===== src/rtl/hazard_stall_unit_pkg.sv =====
// ============================================================================
//  Module   : riscv_hazard_pkg
//  Purpose  : Shared types and constants for the decode-stage hazard unit:
//             FSM state encoding, stall-need codes and default widths.
//  Revision : 1.0 - initial release
// ============================================================================
`default_nettype none

package riscv_hazard_pkg;

  localparam int DEF_REG_ADDR_W = 5;
  localparam int DEF_CNT_W      = 32;

  // FSM state encoding, also visible on the hazard_state output
  typedef enum logic [1:0] {
    ST_RUN    = 2'd0,
    ST_STALL  = 2'd1,
    ST_FREEZE = 2'd2
  } hazard_state_e;

  // Number of stall cycles the instruction in ID still needs
  typedef logic [1:0] stall_need_t;

  localparam stall_need_t STALL_NONE = 2'd0;
  localparam stall_need_t STALL_ONE  = 2'd1;
  localparam stall_need_t STALL_TWO  = 2'd2;

  // Larger of two stall needs; used when several hazard rules fire at once
  function automatic stall_need_t max_need(input stall_need_t a, input stall_need_t b);
    return (a > b) ? a : b;
  endfunction

endpackage

`default_nettype wire


===== src/rtl/hazard_stall_unit_if.sv =====
// ============================================================================
//  Module   : hazard_stall_unit_if
//  Purpose  : Bundles the decode/EX/MEM hazard inputs and the pipeline
//             control outputs of the hazard stall unit.
//  Revision : 1.0 - initial release
// ============================================================================
`default_nettype none

interface hazard_stall_unit_if #(
  parameter int REG_ADDR_W = riscv_hazard_pkg::DEF_REG_ADDR_W,
  parameter int CNT_W      = riscv_hazard_pkg::DEF_CNT_W
);

  // Instruction in ID
  logic [REG_ADDR_W-1:0] id_rs1;
  logic [REG_ADDR_W-1:0] id_rs2;
  logic                  id_uses_rs1;
  logic                  id_uses_rs2;
  logic                  id_is_branch;
  logic                  id_branch_taken;
  logic                  id_is_jump;

  // Instructions further down the pipe
  logic                  ID_EX_MemRead;
  logic                  ID_EX_RegWrite;
  logic [REG_ADDR_W-1:0] ID_EX_rd;
  logic                  EX_MEM_MemRead;
  logic [REG_ADDR_W-1:0] EX_MEM_rd;
  logic                  mem_busy;

  // Pipeline control
  logic                  pc_write;
  logic                  IF_ID_write;
  logic                  IF_ID_flush;
  logic                  ID_EX_bubble;
  logic                  EX_MEM_write;
  logic                  MEM_WB_write;
  logic [1:0]            hazard_state;
  logic [CNT_W-1:0]      stall_cycles;
  logic [CNT_W-1:0]      flush_count;

  // Pipeline side: supplies hazard inputs, consumes control
  modport master (
    output id_rs1, id_rs2, id_uses_rs1, id_uses_rs2, id_is_branch,
           id_branch_taken, id_is_jump, ID_EX_MemRead, ID_EX_RegWrite,
           ID_EX_rd, EX_MEM_MemRead, EX_MEM_rd, mem_busy,
    input  pc_write, IF_ID_write, IF_ID_flush, ID_EX_bubble, EX_MEM_write,
           MEM_WB_write, hazard_state, stall_cycles, flush_count
  );

  // Hazard unit side
  modport slave (
    input  id_rs1, id_rs2, id_uses_rs1, id_uses_rs2, id_is_branch,
           id_branch_taken, id_is_jump, ID_EX_MemRead, ID_EX_RegWrite,
           ID_EX_rd, EX_MEM_MemRead, EX_MEM_rd, mem_busy,
    output pc_write, IF_ID_write, IF_ID_flush, ID_EX_bubble, EX_MEM_write,
           MEM_WB_write, hazard_state, stall_cycles, flush_count
  );

endinterface

`default_nettype wire


===== src/rtl/hazard_need_calc.sv =====
// ============================================================================
//  Module   : hazard_need_calc
//  Purpose  : Combinational stall-need calculation (0..2 cycles) for the
//             instruction in ID against the producers in EX and MEM.
//  Revision : 1.0 - initial release
// ============================================================================
`default_nettype none

module hazard_need_calc
  import riscv_hazard_pkg::*;
#(
  parameter int REG_ADDR_W = DEF_REG_ADDR_W
) (
  input  logic [REG_ADDR_W-1:0] id_rs1,
  input  logic [REG_ADDR_W-1:0] id_rs2,
  input  logic                  id_uses_rs1,
  input  logic                  id_uses_rs2,
  input  logic                  id_is_branch,
  input  logic                  ID_EX_MemRead,
  input  logic                  ID_EX_RegWrite,
  input  logic [REG_ADDR_W-1:0] ID_EX_rd,
  input  logic                  EX_MEM_MemRead,
  input  logic [REG_ADDR_W-1:0] EX_MEM_rd,
  output stall_need_t           need
);

  // A source depends on a producer only if it is really read and the
  // producer writes a register other than x0
  function automatic logic src_match(
    input logic                  uses,
    input logic [REG_ADDR_W-1:0] src,
    input logic [REG_ADDR_W-1:0] dst
  );
    return uses && (src == dst) && (dst != '0);
  endfunction

  logic w_ex_hit;
  logic w_mem_hit;

  assign w_ex_hit  = src_match(id_uses_rs1, id_rs1, ID_EX_rd) |
                     src_match(id_uses_rs2, id_rs2, ID_EX_rd);
  assign w_mem_hit = src_match(id_uses_rs1, id_rs1, EX_MEM_rd) |
                     src_match(id_uses_rs2, id_rs2, EX_MEM_rd);

  // Each rule contributes a need; EX_MEM ALU results are forwarded and add none
  always_comb begin
    need = STALL_NONE;
    if (ID_EX_MemRead && w_ex_hit)
      need = max_need(need, STALL_ONE);
    if (id_is_branch && w_ex_hit && ID_EX_RegWrite && !ID_EX_MemRead)
      need = max_need(need, STALL_ONE);
    if (id_is_branch && w_ex_hit && ID_EX_MemRead)
      need = max_need(need, STALL_TWO);
    if (id_is_branch && w_mem_hit && EX_MEM_MemRead)
      need = max_need(need, STALL_ONE);
  end

endmodule

`default_nettype wire


===== src/rtl/hazard_stall_unit.sv =====
// ============================================================================
//  Module   : hazard_stall_unit
//  Purpose  : Decode-stage hazard controller. Decides per cycle whether the
//             front-end advances, stalls, flushes or freezes, and counts
//             stall and flush cycles for performance monitoring.
//  Revision : 1.0 - initial release
// ============================================================================
`default_nettype none

module hazard_stall_unit
  import riscv_hazard_pkg::*;
#(
  parameter int REG_ADDR_W = DEF_REG_ADDR_W,
  parameter int CNT_W      = DEF_CNT_W
) (
  input  logic               clk,
  input  logic               rst,
  hazard_stall_unit_if.slave hz
);

  stall_need_t   w_need;
  hazard_state_e r_state, w_state_nxt;
  hazard_state_e r_saved, w_saved_nxt;
  hazard_state_e w_eff_state;
  logic [1:0]    r_cnt, w_cnt_nxt;
  logic          w_stall;
  logic          w_flush;
  logic          w_freeze;
  logic [CNT_W-1:0] r_stall_cycles;
  logic [CNT_W-1:0] r_flush_count;

  hazard_need_calc #(
    .REG_ADDR_W (REG_ADDR_W)
  ) u_need_calc (
    .id_rs1         (hz.id_rs1),
    .id_rs2         (hz.id_rs2),
    .id_uses_rs1    (hz.id_uses_rs1),
    .id_uses_rs2    (hz.id_uses_rs2),
    .id_is_branch   (hz.id_is_branch),
    .ID_EX_MemRead  (hz.ID_EX_MemRead),
    .ID_EX_RegWrite (hz.ID_EX_RegWrite),
    .ID_EX_rd       (hz.ID_EX_rd),
    .EX_MEM_MemRead (hz.EX_MEM_MemRead),
    .EX_MEM_rd      (hz.EX_MEM_rd),
    .need           (w_need)
  );

  // State, remaining-stall count and pre-freeze state registers
  always_ff @(posedge clk or posedge rst) begin
    if (rst) begin
      r_state <= ST_RUN;
      r_saved <= ST_RUN;
      r_cnt   <= 2'd0;
    end else begin
      r_state <= w_state_nxt;
      r_saved <= w_saved_nxt;
      r_cnt   <= w_cnt_nxt;
    end
  end

  // Next state and the stall/flush/freeze decision for this cycle.
  // In FREEZE, the cycle where mem_busy drops already behaves as the saved
  // state, so the memory access completes without an extra dead cycle.
  always_comb begin
    w_state_nxt = r_state;
    w_saved_nxt = r_saved;
    w_cnt_nxt   = r_cnt;
    w_stall     = 1'b0;
    w_flush     = 1'b0;
    w_freeze    = 1'b0;
    w_eff_state = (r_state == ST_FREEZE) ? r_saved : r_state;

    if (hz.mem_busy) begin
      w_freeze    = 1'b1;
      w_state_nxt = ST_FREEZE;
      w_saved_nxt = w_eff_state;
    end else begin
      case (w_eff_state)
        ST_STALL: begin
          w_stall = 1'b1;
          if (r_cnt <= 2'd1) begin
            w_cnt_nxt   = 2'd0;
            w_state_nxt = ST_RUN;
          end else begin
            w_cnt_nxt   = r_cnt - 2'd1;
            w_state_nxt = ST_STALL;
          end
        end
        default: begin
          w_state_nxt = ST_RUN;
          if (w_need != STALL_NONE) begin
            w_stall = 1'b1;
            if (w_need == STALL_TWO) begin
              w_state_nxt = ST_STALL;
              w_cnt_nxt   = 2'd1;
            end
          end else if ((hz.id_is_branch && hz.id_branch_taken) || hz.id_is_jump) begin
            w_flush = 1'b1;
          end
        end
      endcase
    end
  end

  // Output decode: reset > freeze > stall > flush > advance
  always_comb begin
    hz.pc_write     = 1'b1;
    hz.IF_ID_write  = 1'b1;
    hz.IF_ID_flush  = 1'b0;
    hz.ID_EX_bubble = 1'b0;
    hz.EX_MEM_write = 1'b1;
    hz.MEM_WB_write = 1'b1;
    if (rst) begin
      hz.pc_write     = 1'b0;
      hz.IF_ID_write  = 1'b0;
      hz.ID_EX_bubble = 1'b1;
      hz.EX_MEM_write = 1'b0;
      hz.MEM_WB_write = 1'b0;
    end else if (w_freeze) begin
      hz.pc_write     = 1'b0;
      hz.IF_ID_write  = 1'b0;
      hz.EX_MEM_write = 1'b0;
      hz.MEM_WB_write = 1'b0;
    end else if (w_stall) begin
      hz.pc_write     = 1'b0;
      hz.IF_ID_write  = 1'b0;
      hz.ID_EX_bubble = 1'b1;
    end else if (w_flush) begin
      hz.IF_ID_flush  = 1'b1;
    end
  end

  // Performance counters, wrapping naturally at their width
  always_ff @(posedge clk or posedge rst) begin
    if (rst) begin
      r_stall_cycles <= '0;
      r_flush_count  <= '0;
    end else begin
      if (w_stall)
        r_stall_cycles <= r_stall_cycles + 1'b1;
      if (w_flush)
        r_flush_count  <= r_flush_count + 1'b1;
    end
  end

  assign hz.hazard_state = r_state;
  assign hz.stall_cycles = r_stall_cycles;
  assign hz.flush_count  = r_flush_count;

endmodule

`default_nettype wire

===== src/flat_wrapper.sv =====
// flat-port wrapper written by rule: the top's interface ports become plain ports
module hazard_stall_unit_flat import riscv_hazard_pkg::*;
#(
  parameter int REG_ADDR_W = DEF_REG_ADDR_W,
  parameter int CNT_W      = DEF_CNT_W
)
  (clk, rst, hz_id_rs1, hz_id_rs2, hz_id_uses_rs1, hz_id_uses_rs2, hz_id_is_branch, hz_id_branch_taken, hz_id_is_jump, hz_ID_EX_MemRead, hz_ID_EX_RegWrite, hz_ID_EX_rd, hz_EX_MEM_MemRead, hz_EX_MEM_rd, hz_mem_busy, hz_pc_write, hz_IF_ID_write, hz_IF_ID_flush, hz_ID_EX_bubble, hz_EX_MEM_write, hz_MEM_WB_write, hz_hazard_state, hz_stall_cycles, hz_flush_count);
  hazard_stall_unit_if #(.REG_ADDR_W(REG_ADDR_W), .CNT_W(CNT_W)) hz_i ();
  input  logic clk;
  input  logic rst;
  input wire logic [$bits(hz_i.id_rs1)-1:0] hz_id_rs1;
  input wire logic [$bits(hz_i.id_rs2)-1:0] hz_id_rs2;
  input wire logic [$bits(hz_i.id_uses_rs1)-1:0] hz_id_uses_rs1;
  input wire logic [$bits(hz_i.id_uses_rs2)-1:0] hz_id_uses_rs2;
  input wire logic [$bits(hz_i.id_is_branch)-1:0] hz_id_is_branch;
  input wire logic [$bits(hz_i.id_branch_taken)-1:0] hz_id_branch_taken;
  input wire logic [$bits(hz_i.id_is_jump)-1:0] hz_id_is_jump;
  input wire logic [$bits(hz_i.ID_EX_MemRead)-1:0] hz_ID_EX_MemRead;
  input wire logic [$bits(hz_i.ID_EX_RegWrite)-1:0] hz_ID_EX_RegWrite;
  input wire logic [$bits(hz_i.ID_EX_rd)-1:0] hz_ID_EX_rd;
  input wire logic [$bits(hz_i.EX_MEM_MemRead)-1:0] hz_EX_MEM_MemRead;
  input wire logic [$bits(hz_i.EX_MEM_rd)-1:0] hz_EX_MEM_rd;
  input wire logic [$bits(hz_i.mem_busy)-1:0] hz_mem_busy;
  output wire logic [$bits(hz_i.pc_write)-1:0] hz_pc_write;
  output wire logic [$bits(hz_i.IF_ID_write)-1:0] hz_IF_ID_write;
  output wire logic [$bits(hz_i.IF_ID_flush)-1:0] hz_IF_ID_flush;
  output wire logic [$bits(hz_i.ID_EX_bubble)-1:0] hz_ID_EX_bubble;
  output wire logic [$bits(hz_i.EX_MEM_write)-1:0] hz_EX_MEM_write;
  output wire logic [$bits(hz_i.MEM_WB_write)-1:0] hz_MEM_WB_write;
  output wire logic [$bits(hz_i.hazard_state)-1:0] hz_hazard_state;
  output wire logic [$bits(hz_i.stall_cycles)-1:0] hz_stall_cycles;
  output wire logic [$bits(hz_i.flush_count)-1:0] hz_flush_count;
  assign hz_i.id_rs1 = hz_id_rs1;
  assign hz_i.id_rs2 = hz_id_rs2;
  assign hz_i.id_uses_rs1 = hz_id_uses_rs1;
  assign hz_i.id_uses_rs2 = hz_id_uses_rs2;
  assign hz_i.id_is_branch = hz_id_is_branch;
  assign hz_i.id_branch_taken = hz_id_branch_taken;
  assign hz_i.id_is_jump = hz_id_is_jump;
  assign hz_i.ID_EX_MemRead = hz_ID_EX_MemRead;
  assign hz_i.ID_EX_RegWrite = hz_ID_EX_RegWrite;
  assign hz_i.ID_EX_rd = hz_ID_EX_rd;
  assign hz_i.EX_MEM_MemRead = hz_EX_MEM_MemRead;
  assign hz_i.EX_MEM_rd = hz_EX_MEM_rd;
  assign hz_i.mem_busy = hz_mem_busy;
  assign hz_pc_write = hz_i.pc_write;
  assign hz_IF_ID_write = hz_i.IF_ID_write;
  assign hz_IF_ID_flush = hz_i.IF_ID_flush;
  assign hz_ID_EX_bubble = hz_i.ID_EX_bubble;
  assign hz_EX_MEM_write = hz_i.EX_MEM_write;
  assign hz_MEM_WB_write = hz_i.MEM_WB_write;
  assign hz_hazard_state = hz_i.hazard_state;
  assign hz_stall_cycles = hz_i.stall_cycles;
  assign hz_flush_count = hz_i.flush_count;
  hazard_stall_unit #(.REG_ADDR_W(REG_ADDR_W), .CNT_W(CNT_W)) u_core (.clk(clk), .rst(rst), .hz(hz_i));
endmodule

===== config.mk =====
export PLATFORM = asap7
export DESIGN_NAME = hazard_stall_unit_flat
export DESIGN_NICKNAME = d
export VERILOG_FILES = /design/src/rtl/hazard_stall_unit_pkg.sv /design/src/rtl/hazard_stall_unit_if.sv /design/src/rtl/hazard_need_calc.sv /design/src/rtl/hazard_stall_unit.sv /design/src/flat_wrapper.sv
export SDC_FILE = /design/constraint.sdc
export NUM_CORES = 1
export LEC_CHECK = 0
export BUFFER_PORTS_ARGS = -buffer_cell BUFx2_ASAP7_75t_R
export CAP_MARGIN = 20
export CORE_ASPECT_RATIO = 0.8
export CORE_MARGIN = 2
export CORE_UTILIZATION = 29
export CORNER = TC
export CTS_CLUSTER_SIZE = 14
export DETAILED_ROUTE_END_ITERATION = 10
export REMOVE_ABC_BUFFERS = 1
export SLEW_MARGIN = 10
export SYNTH_ARGS = -nofsm -noshare
export SYNTH_HDL_FRONTEND = slang
export SYNTH_SLANG_ARGS = --single-unit

===== constraint.sdc =====
# times in ps, capacitances in fF
create_clock -name clk -period 635 [get_ports clk]
set_clock_uncertainty 5 [all_clocks]
set_input_delay 0 -clock clk [delete_from_list [all_inputs] [get_ports clk]]
set_output_delay 0 -clock clk [all_outputs]
set_load 1 [all_outputs]

; Word-level counts from Yosys, hierarchy flattened
; Cells that the tools add are included.
[word_totals]
ff_bits = 70
input_bits = 31
out_inout_bits = 72
elab_cells = 83
[op_classes]
n_addsub = 3
order_cmp = 4
n_eq_ne = 7
n_mux = 37
bitwise_logic = 3
reduce_logical = 24
[ops]
columns = operator, n
row1 = $add A32 B1 Y32 const B, 2
row2 = $mux W2, 14
row3 = $mux W1, 23
row4 = $eq A5 B5 Y1, 4
row5 = $logic_and A1 B1 Y1, 16
row6 = $reduce_bool A5 Y1, 2
row7 = $reduce_bool A2 Y1, 3
row8 = $eq A2 B2 Y1 const B, 2
row9 = $gt A2 B1 Y1 const B, 2
row10 = $reduce_and A3 Y1, 1
row11 = $eq A2 B1 Y1 const B, 1
row12 = $gt A2 B2 Y1 const B, 1
row13 = $le A2 B1 Y1 const B, 1
row14 = $or A1 B1 Y1, 2
row15 = $sub A2 B1 Y2 const B, 1
row16 = $logic_not A1 Y1, 1
row17 = $logic_or A1 B1 Y1, 1
row18 = $not A1 Y1, 1

; Longest topological paths before layout
; Gate-level depths: netlist of the first run.
[logic_depth]
depth_word = 23
mapped_depth = 9
depth_no_buf = 7

; Hierarchy
; A second synthesis of the first run with hierarchy kept.
[hier_totals]
cells_unflattened = 399
area_unflattened_um2 = 59.355
[modules_own_cells]
columns = mod, n_inst, cells_each, area_each_um2, seq_area_each_um2
row1 = hazard_stall_unit, 1, 357, 54.048, 26.536
row2 = hazard_need_calc, 1, 42, 5.307, 0.000

; Worst setup path after synthesis of the first run
; Ideal clock, no wire load.
[synth_path]
kind = reg-to-reg
start = reg u_core.r_flush_count[1], in the netlist u_core.hz.flush_count[1]
end = reg u_core.r_flush_count[27], in the netlist u_core.hz.flush_count[27]
setup_ps = 25.6
t_arrival_ps = 403.3
t_required_ps = 604.4
slack_ps = 201.1
path_stages_with_launch = 10
path_buffers = 2
period_less_slack_ps = 433.9
cell_sequence = DFFASRHQNx1 -> OR5x1 -> OR5x1 -> OR4x1 -> OR4x1 -> OR3x1 -> BUFx3 -> BUFx6f -> OR3x1 -> XNOR2x1
[synth_between]
elab_chain_cells = 1
[synth_lines]
columns = element, line
row1 = start: declaration, hazard_stall_unit.sv:30  ; logic [CNT_W-1:0] r_flush_count;
row2 = start signal: assignment, hazard_stall_unit.sv:142  ; r_flush_count <= r_flush_count + 1'b1;
row3 = $add A32 B1 Y32, hazard_stall_unit.sv:142
; Every way passes these cells.
; A chain may end at the register's enable or synchronous reset.

; Final worst setup path of the first run
[layout_path]
start = reg u_core.r_flush_count[1], in the netlist u_core.hz.flush_count[1]
end = reg u_core.r_flush_count[31], in the netlist u_core.hz.flush_count[31]
; Same word-level chain as after synthesis.

==> flow_summary.toml, run 1 <==
[synth]
yosys-top-cells-count = "INVx1 (71), DFFASRHQNx1 (70), XNOR2x2 (69)"
yosys.area_share.simple_pct = 20.1
synth.most_common_cell = "INVx1"
avgSynthCellArea_um2 = 0.152
ys_seq_area_share_pct = 46.5
netlist_area_um2 = 57.1
synth_area_leaders = "DFFASRHQNx1 (46%), XNOR2x2 (19%), INVx1 (5.4%)"
synthCells = 376
synthArstFlopShare_pct = 100
synth_ff_type = "DFFASRHQNx1"
synth_compound_area_share_pct = 5.11
yosysWarnings = 1
synth_xor_area_share_pct = 21.2
synth-seq-cells = 70
synth.top_cell.area_share_pct = 46.5
ys_types = 23
synth_comb_area_leader = "XOR/XNOR gates"
synth_top_area_cell = "DFFASRHQNx1"
synth_fa_ha_area_share_pct = 0

[power_and_ir_drop]
switching_share_pct = 33.5
vdd.ir_drop.worst_mv = 1.53
leakagePower_nw = 50.9
switching_power_mw = 0.113
comb_power_share_pct = 28.2
power_mw = 0.337
cellPowerDensity_nw_per_um2 = 4690
p_clk_share_pct = 28.5
pwr-share-seq_pct = 43.3
p_int_mw = 0.224

[die]
start_util_pct = 30.1
io_pins = 103
fp.coreArea_um2 = 190
die_x_um = 19.7
dieArea_um2 = 326
rows = 45
die_y_um = 16.6

[route]
top_layer = "M5"
drt-total-wl_mm = 1.29
routed_via_density = 6.13
m3_wirelength_um = 584
drt_pass1_iterations = 2
ant_nets = 0
drcViolationCount = 0
m2_length_um = 509
drt_iter0_markers = 48
via_count = 4003
wl_per_cell_um = 1.97
wl_m4_um = 166

[global_route]
grt_pass1_vias = 3823
gr-total-overflow = 0
grt_max_degree = 41
grt_util_all_layers_pct = 4.79
grt_pass1_wl_mm = 2.02

[worst_setup_path]
worst_setup_path_start_kind = "flop"
crit_arrival_ps = 537
cp_max_fo = 18
path_common_cell = "OR4x1"
rrSetupSlack_ps = 139
rr_worst_depth = 7
cp-end-kind = "flop"
crit_chain = "OR5x1, OR5x1, OR4x1, OR4x1, OR3x1, OR4x1, XNOR2x2"
crit_required_ps = 676
cp_slowest_cell = "DFFASRHQNx1"
critical_path.max_stage_delay_ps = 82
critical_path_class = "flop to flop"

[layout]
fillers = 956
fin_nets = 589
layout-area-overhead-vs-synth_pct = 26.0
final_layout_size_suffix_gt1_share_pct = 39.8
n_antenna_cell = 0

[sta]
rsz0062_at_grt = "false"
period_share_pct = 78.1
relSlewSlack_pct = 42.3
slew_violations = 0
worstMarginPinSlew_ps = 185
finalSetupTns_ps = 0
max_freq_ghz = 2.02
hold_viol = 0
period_needed_ps = 496
setup_viol = 0

[clocking]
htreeDepth = 3
clock-root-buffer = "BUFx4"
cts_tree = "built"
post_cts_resized = 0
cts_max_path_buffers = 2
cts_setup_buffers = 0
clock_latency_ps = 65
path_clk_slew_ps = 26
cts_made_buffers = 9
ctsHoldBuffers = 10
clock_sinks = 70

[outcome]
status = "finished clean"

[min_path]
min_path_type = "input port to asynchronous set/reset pin"

[placed_design]
gp_congestion = 0.526
dp_hpwl_mm = 1.03
port_buffers = 102

[flow_run]
cap_viol_max_count = 0
cell type report:
| type | count | area, um^2 | area share [%] |
|---|---|---|---|
| sequential | 70 | 26.5 | 36.9 |
| multi-input combinational | 223 | 26.5 | 36.9 |
| timing repair buffer | 113 | 8.25 | 11.5 |
| inverter | 71 | 3.12 | 4.34 |
| tie | 70 | 3.06 | 4.25 |
| tap | 90 | 2.62 | 3.65 |
| clock buffer | 12 | 1.53 | 2.13 |
| clock inverter | 4 | 0.306 | 0.425 |
state kept, by name, indices dropped and copies added, names as in the netlist:
register,count
u_core.r_saved,2
u_core.r_cnt,2
u_core.hz.hazard_state,2
u_core.hz.stall_cycles,32
u_core.hz.flush_count,32
cells by family after synthesis:
group / count (synthesis)
AO/OA/AOI/OAI: 27
XOR/XNOR: 75
buffers and inverters: 82
flip-flops: 70
other: 1
AND/OR/NAND/NOR: 121
worst max-delay path: cells and delay by family (launching register included):
family,cells,cell delay (ps)
xor+xnor,1,30
flops,1,82
simple gates,6,353
worst paths after layout:
kind | startpoint | endpoint
setup / recovery | u_core.hz.flush_count[1] | u_core.hz.flush_count[31]
hold / removal | rst | u_core.hz.flush_count[14]
setup reg to reg | u_core.hz.flush_count[1] | u_core.hz.flush_count[31]
hold reg to reg | u_core.r_cnt[1] | u_core.r_cnt[1]
max in group asynchronous | rst | u_core.r_saved[0]
min in group clk | hz_id_is_branch | u_core.hz.hazard_state[0]
per-layer routing:
layer  up-vias  track usage [%]
M7           -                0
M6           0                0
M5           0            0.921
M4          45             3.62
M3         220             8.88
M2        2228             10.1
M1        1510                -
stage by stage:
stage | instance area [um^2] | setup slack (ps) | util, % | std cells | hold WS [ps]
finish | 72.0 | 139 | 38.0 | 653 | 2.88
global route | 72.0 | 124 | 38.0 | 653 | 3.04
global placement | 69.4 | 154 | 36.6 | 627 | 13.3
CTS | 72.0 | 138 | 38.0 | 653 | 1.39
detailed placement | 69.4 | 146 | 36.6 | 627 | 13.1
floorplan | 59.2 | 179 | - | 434 | -15.4
placed cells by master (no fill, tap or decap):
master,n
AND2x2,13
INVx2,1
OAI21x1,9
DFFASRHQNx1,70
OA21x2,6
INVx3,3
AO21x1,7
AND3x1,5
INVx1,70
INVx4,1
AOI22x1,1
OR4x1,30
NAND2x1,6
BUFx3,1
TIEHIx1,70
AND4x1,5
XNOR2x2,69
AO22x1,2
NOR2x1,12
BUFx2,112
OR3x1,30
BUFx4,9
OR5x1,14
AOI21x1,2
OR2x2,6
BUFx10,3
XNOR2x1,6
power by group through the flow:
stage / sequential, mW / clock (mW) / combinational, mW
2_1_floorplan: 0.146 / 0 / 0.0638
3_3_place_gp: 0.148 / 0 / 0.0948
3_5_place_dp: 0.149 / 0 / 0.0954
4_1_cts: 0.146 / 0.0988 / 0.0967
5_1_grt: 0.148 / 0.103 / 0.102
6_report: 0.146 / 0.0962 / 0.0949
No activity file was read; power rests on OpenSTA's default activity.
==> run 2: changes to the inputs <==
clock period = 520 ps   (was 635 ps; I/O delays follow)
==> run 2 against run 1 <==
  * Core utilization up 0.12 points
  * Count of clock-buffer cells in the layout up 1
  * Cell count up 0.31%
  * Register-to-register slack worse by 95 ps
  * Combinational power up 29%
  * Sequential share of layout area down 0.12 points
  * Critical path depth unchanged
  * Worst setup slack worse by 95 ps
  * First-iteration DRC count up 81%
  * Clock power up 21%
  * Power up 23%
  * Largest power group unchanged
  * Highest routed layer unchanged
==> flow_summary.toml, run 2 (same netlist as run 1, synthesis figures left out) <==
[worst_setup_path]
cp_slowest_cell = "OR3x1"
cp-end-kind = "flop"
rrSetupSlack_ps = 44
critical_path.max_stage_delay_ps = 73
reg2reg_to = "u_core.hz.flush_count[24]"
crit_buf_inv = 0
reg2reg_from = "u_core.hz.flush_count[4]"
critical_path_class = "flop to flop"
crit_chain = "OR5x1, OR5x1, OR4x1, OR4x1, OR3x1, OR4x1, XNOR2x2"
crit_arrival_ps = 518
worst_setup_path_start_kind = "flop"
crit_required_ps = 562
path_delay_family = "simple AND/OR/NAND/NOR gates"
rr_worst_depth = 7
cp_max_fo = 17
path_common_cell = "OR4x1"

[layout]
fin_cells = 655
layout-area-overhead-vs-synth_pct = 26.4
n_antenna_cell = 0
fin_nets = 592
final_common_cell = "BUFx2"
finish.instance_area_um2 = 72.2
layout_common_cells = "BUFx2 (112), INVx1 (70), DFFASRHQNx1 (70), TIEHIx1 (70), XNOR2x2 (69)"
final_layout_size_suffix_gt1_share_pct = 40.0
finish.utilization_pct = 38.1

[sta]
period_share_pct = 91.6
hold_slack_ps = 6.68
relSlewSlack_pct = 43.8
setup_viol = 0
worstMarginPinSlew_ps = 180
rsz0062_at_grt = "false"
hold_viol = 0
period_needed_ps = 476
finalSetupTns_ps = 0
slew_violations = 0
timing.final.ws_setup_ps = 43.9
max_freq_ghz = 2.10

[clocking]
cts_tree = "built"
htreeDepth = 3
ctsHoldBuffers = 10
path_clk_slew_ps = 23
cts_setup_buffers = 0
cts_made_buffers = 9
clock_sinks = 70
clock_latency_ps = 64
post_cts_resized = 0
clock-root-buffer = "BUFx4"
cts_max_path_buffers = 2

[die]
rows = 45
die_y_um = 16.6
dieArea_um2 = 326
io_pins = 103
die_x_um = 19.7
start_util_pct = 30.1
fp.coreArea_um2 = 190

[power_and_ir_drop]
vdd.ir_drop.worst_mv = 1.83
power_mw = 0.413
leakagePower_nw = 51.2
cellPowerDensity_nw_per_um2 = 5730

[placed_design]
dpl_worst_slack_ps = 45.7
postPlaceCellArea_um2 = 69.7
dp_hpwl_mm = 1.04
gp_congestion = 0.525
port_buffers = 102
placed_cells = 630

[route]
routed_via_density = 6.19
drcViolationCount = 0
drt_iter0_markers = 87
wl_per_cell_um = 1.99
drt-total-wl_mm = 1.30
ant_nets = 0
drt_pass1_iterations = 3
via_count = 4052

[min_path]
min_path_type = "input port to flop"
hold_depth = 5
min_to = "u_core.hz.hazard_state[0]"
hp-start = "hz_id_is_branch"

[global_route]
grt_pass1_vias = 3811
gr-total-overflow = 0
grt_max_degree = 40
grt_util_all_layers_pct = 4.85
grt_pass1_wl_mm = 2.04

[outcome]
status = "finished clean"

[flow_run]
cap_viol_max_count = 0
==> run 2: changes by cell type in the layout (fill, tap and decap cells not counted), sizes merged <==
cell / change
BUF: +4
INV: -2
==> run 2: where the power goes <==
group	total [mW]	internal, mW	switching [mW]
Combinational	0.122	0.0663	0.0558
Sequential	0.175	0.152	0.0235
Clock	0.116	0.0599	0.0560
Total	0.413	0.278	0.135
==> run 2: final cells by class <==
type | count | area [um^2]
Clock buffer | 13 | 1.65
Clock inverter | 2 | 0.160
Fill cell | 929 | 117
Inverter | 71 | 3.12
Multi-Input combinational cell | 223 | 26.5
Sequential cell | 70 | 26.5
Tap cell | 90 | 2.62
Tie cell | 70 | 3.06
Timing Repair Buffer | 116 | 8.51
==> run 2: routing by layer <==
layer / routed length (um) / vias to the layer above / global-route usage [%]
M7: 0 / - / 0
M6: 0 / 0 / 0
M5: 29 / 0 / 1.02
M4: 173 / 53 / 3.60
M3: 584 / 230 / 8.73
M2: 516 / 2254 / 10.5
M1: - / 1515 / -
==> run 2: how the worst max path moves through the flow <==
stage	from	to	slack (ps)	depth (start not counted)
after floorplan	u_core.hz.flush_count[1]	u_core.hz.flush_count[25]	64	7
after global placement	u_core.hz.flush_count[4]	u_core.hz.flush_count[29]	50	7
after detailed placement	u_core.hz.flush_count[4]	u_core.hz.flush_count[25]	46	7
after CTS	u_core.hz.flush_count[4]	u_core.hz.flush_count[31]	41	7
after global routing	u_core.hz.flush_count[4]	u_core.hz.flush_count[24]	27	7
final	u_core.hz.flush_count[4]	u_core.hz.flush_count[24]	44	7
==> run 2: tightest hold or removal path: cells and delay by family <==
family,cells,cell delay [ps]
AOI/OAI and AO/OA,2,40
and+or+nand+nor,1,16
buffers and inverters,2,35
==> run 3: changes to the inputs <==
CELL_PAD_IN_SITES_DETAIL_PLACEMENT = 1   (was default)
CELL_PAD_IN_SITES_GLOBAL_PLACEMENT = 2   (was default)
PLACE_DENSITY_LB_ADDON = 0.1   (was default)
==> run 3 against run 2 <==
  * Power is 2.3% lower
  * Global-route usage is 0.11 points higher
  * Core utilization is 0.16 points lower
  * Die area stayed put
  * Combinational power is 6% lower
  * Maximum frequency is 2.5% higher
  * Sequential power is 2% higher
  * Sequential share of layout area is 0.16 points higher
  * Cell count is 0.31% lower
  * Via count is 1.9% lower
  * Register-to-register slack better by 12 ps
  * Critical path type unchanged
  * Largest cell class unchanged
  * Largest power group unchanged
==> flow_summary.toml, run 3 (same netlist as run 1, synthesis figures left out) <==
[worst_setup_path]
worst_setup_path_start_kind = "flop"
cp-end-kind = "flop"
crit_required_ps = 564
critical_path_class = "flop to flop"
crit_chain = "OR5x1, OR5x1, OR4x1, OR4x1, OR3x1, BUFx3, OR4x1, XNOR2x2"
cp_slowest_cell = "DFFASRHQNx1"
critical_path.max_stage_delay_ps = 81
cp_max_fo = 18
crit_arrival_ps = 508
path_common_cell = "OR4x1"

[placed_design]
dp_hpwl_mm = 1.05
gp_congestion = 0.529
port_buffers = 102

[clocking]
clock-root-buffer = "BUFx4"
cts_max_path_buffers = 2
htreeDepth = 3
cts_tree = "built"
path_clk_slew_ps = 23
cts_made_buffers = 9
clock_sinks = 70
clock_latency_ps = 65

[layout]
fin_nets = 590
final_common_cell = "BUFx2"
final_layout_size_suffix_gt1_share_pct = 39.8
multi_input_area_um2 = 26.5
register_area_um2 = 26.5
fillers = 1166
layout_common_cells = "BUFx2 (112), INVx1 (70), DFFASRHQNx1 (70), TIEHIx1 (70), XNOR2x2 (69)"
layout-area-overhead-vs-synth_pct = 25.9
n_antenna_cell = 0

[die]
start_util_pct = 30.1
dieArea_um2 = 326
die_y_um = 16.6
io_pins = 103
die_x_um = 19.7
fp.coreArea_um2 = 190
rows = 45

[outcome]
status = "finished clean"

[sta]
setup_viol = 0
finalSetupTns_ps = 0
slew_violations = 0
period_share_pct = 89.3
period_needed_ps = 464
max_freq_ghz = 2.15
worstMarginPinSlew_ps = 194
relSlewSlack_pct = 39.5
hold_viol = 0
rsz0062_at_grt = "false"

[route]
drcViolationCount = 0
drt_pass1_iterations = 2
m2_length_um = 547
drt-total-wl_mm = 1.32
m3_wirelength_um = 592
ant_nets = 0
routed_via_density = 6.09
wl_per_cell_um = 2.02
via_count = 3974
wl_m4_um = 114
drt_iter0_markers = 80

[flow_run]
cap_viol_max_count = 0

[global_route]
grt_util_all_layers_pct = 4.96
grt_pass1_wl_mm = 2.06
grt_pass1_vias = 3896
gr-total-overflow = 0
grt_max_degree = 57

[min_path]
min_path_type = "input port to flop"

[power_and_ir_drop]
power_mw = 0.404
vdd.ir_drop.worst_mv = 1.54
leakagePower_nw = 50.8
cellPowerDensity_nw_per_um2 = 5620
-- run 3: cell types whose count changed in the layout (fill, tap and decap cells not counted) --
cell and delta:
BUFx3 -2, INVx3 +1, BUFx10 +1, BUFx8 -3
INVx5 +2, INVx4 -1
-- run 3: layer usage --
metal,global-route usage [%],part of all wire [%]
M2,10.7,42
M3,9.12,45
M4,2.83,8.7
M5,1.71,4.7
M6,0,0
M7,0,0
-- run 3: through the flow --
stage / instances / util (%) / hold WS [ps] / area, um^2 / setup slack (ps)
2_1_floorplan: 434 / - / -15.4 / 59.2 / 63.7
3_3_place_gp: 628 / 36.6 / 13.7 / 69.5 / 64.8
3_5_place_dp: 628 / 36.6 / 13.3 / 69.5 / 57.1
4_1_cts: 652 / 37.9 / 0.0222 / 71.8 / 55.5
5_1_grt: 653 / 37.9 / 5.53 / 71.9 / 42.7
6_report: 653 / 37.9 / 6.47 / 71.9 / 55.6
-- run 3: worst max-delay path, delay by kind of cell, from the launching register on --
kind / cells / cell delay [ps]
flops: 1 / 81
simple gates: 6 / 292
buf+inv: 1 / 31
xor+xnor: 1 / 30
-- run 3: path summary, 6_finish.rpt --
kind                                          start                          to  slack, ps  depth (start not counted)
max                        u_core.hz.flush_count[1]   u_core.hz.flush_count[19]         56                          8
min                                 hz_id_is_branch   u_core.hz.hazard_state[0]          6                          5
max reg2reg                u_core.hz.flush_count[1]   u_core.hz.flush_count[19]         56                          8
min reg2reg                       u_core.r_saved[1]           u_core.r_saved[1]         53                          1
max in group asynchronous                       rst           u_core.r_saved[0]        411                          6
min in group asynchronous                       rst  u_core.hz.stall_cycles[31]         18                          6
-- run 3: power by group --
part | switching [mW] | total [mW] | internal, mW | leakage (nW)
Combinational | 0.0512 | 0.115 | 0.0636 | 37.1
Sequential | 0.0268 | 0.179 | 0.152 | 11.7
Clock | 0.0595 | 0.111 | 0.0510 | 2.10
Total | 0.138 | 0.404 | 0.266 | 50.8
-- run 3: final cells by class --
class | count | area share, %
Sequential cell | 70 | 36.9
Multi-Input combinational cell | 223 | 36.9
Timing Repair Buffer | 114 | 11.6
Inverter | 71 | 4.34
Tie cell | 70 | 4.26
Tap cell | 90 | 3.65
Clock buffer | 11 | 1.85
Clock inverter | 4 | 0.487
-- run 3: what timing repair did --
item,in CTS,in global routing
hold buffers,9,1
resized for setup,0,0
setup buffers,0,0
endpoints found under the hold margin,20,6
endpoints found under the setup margin,0,0
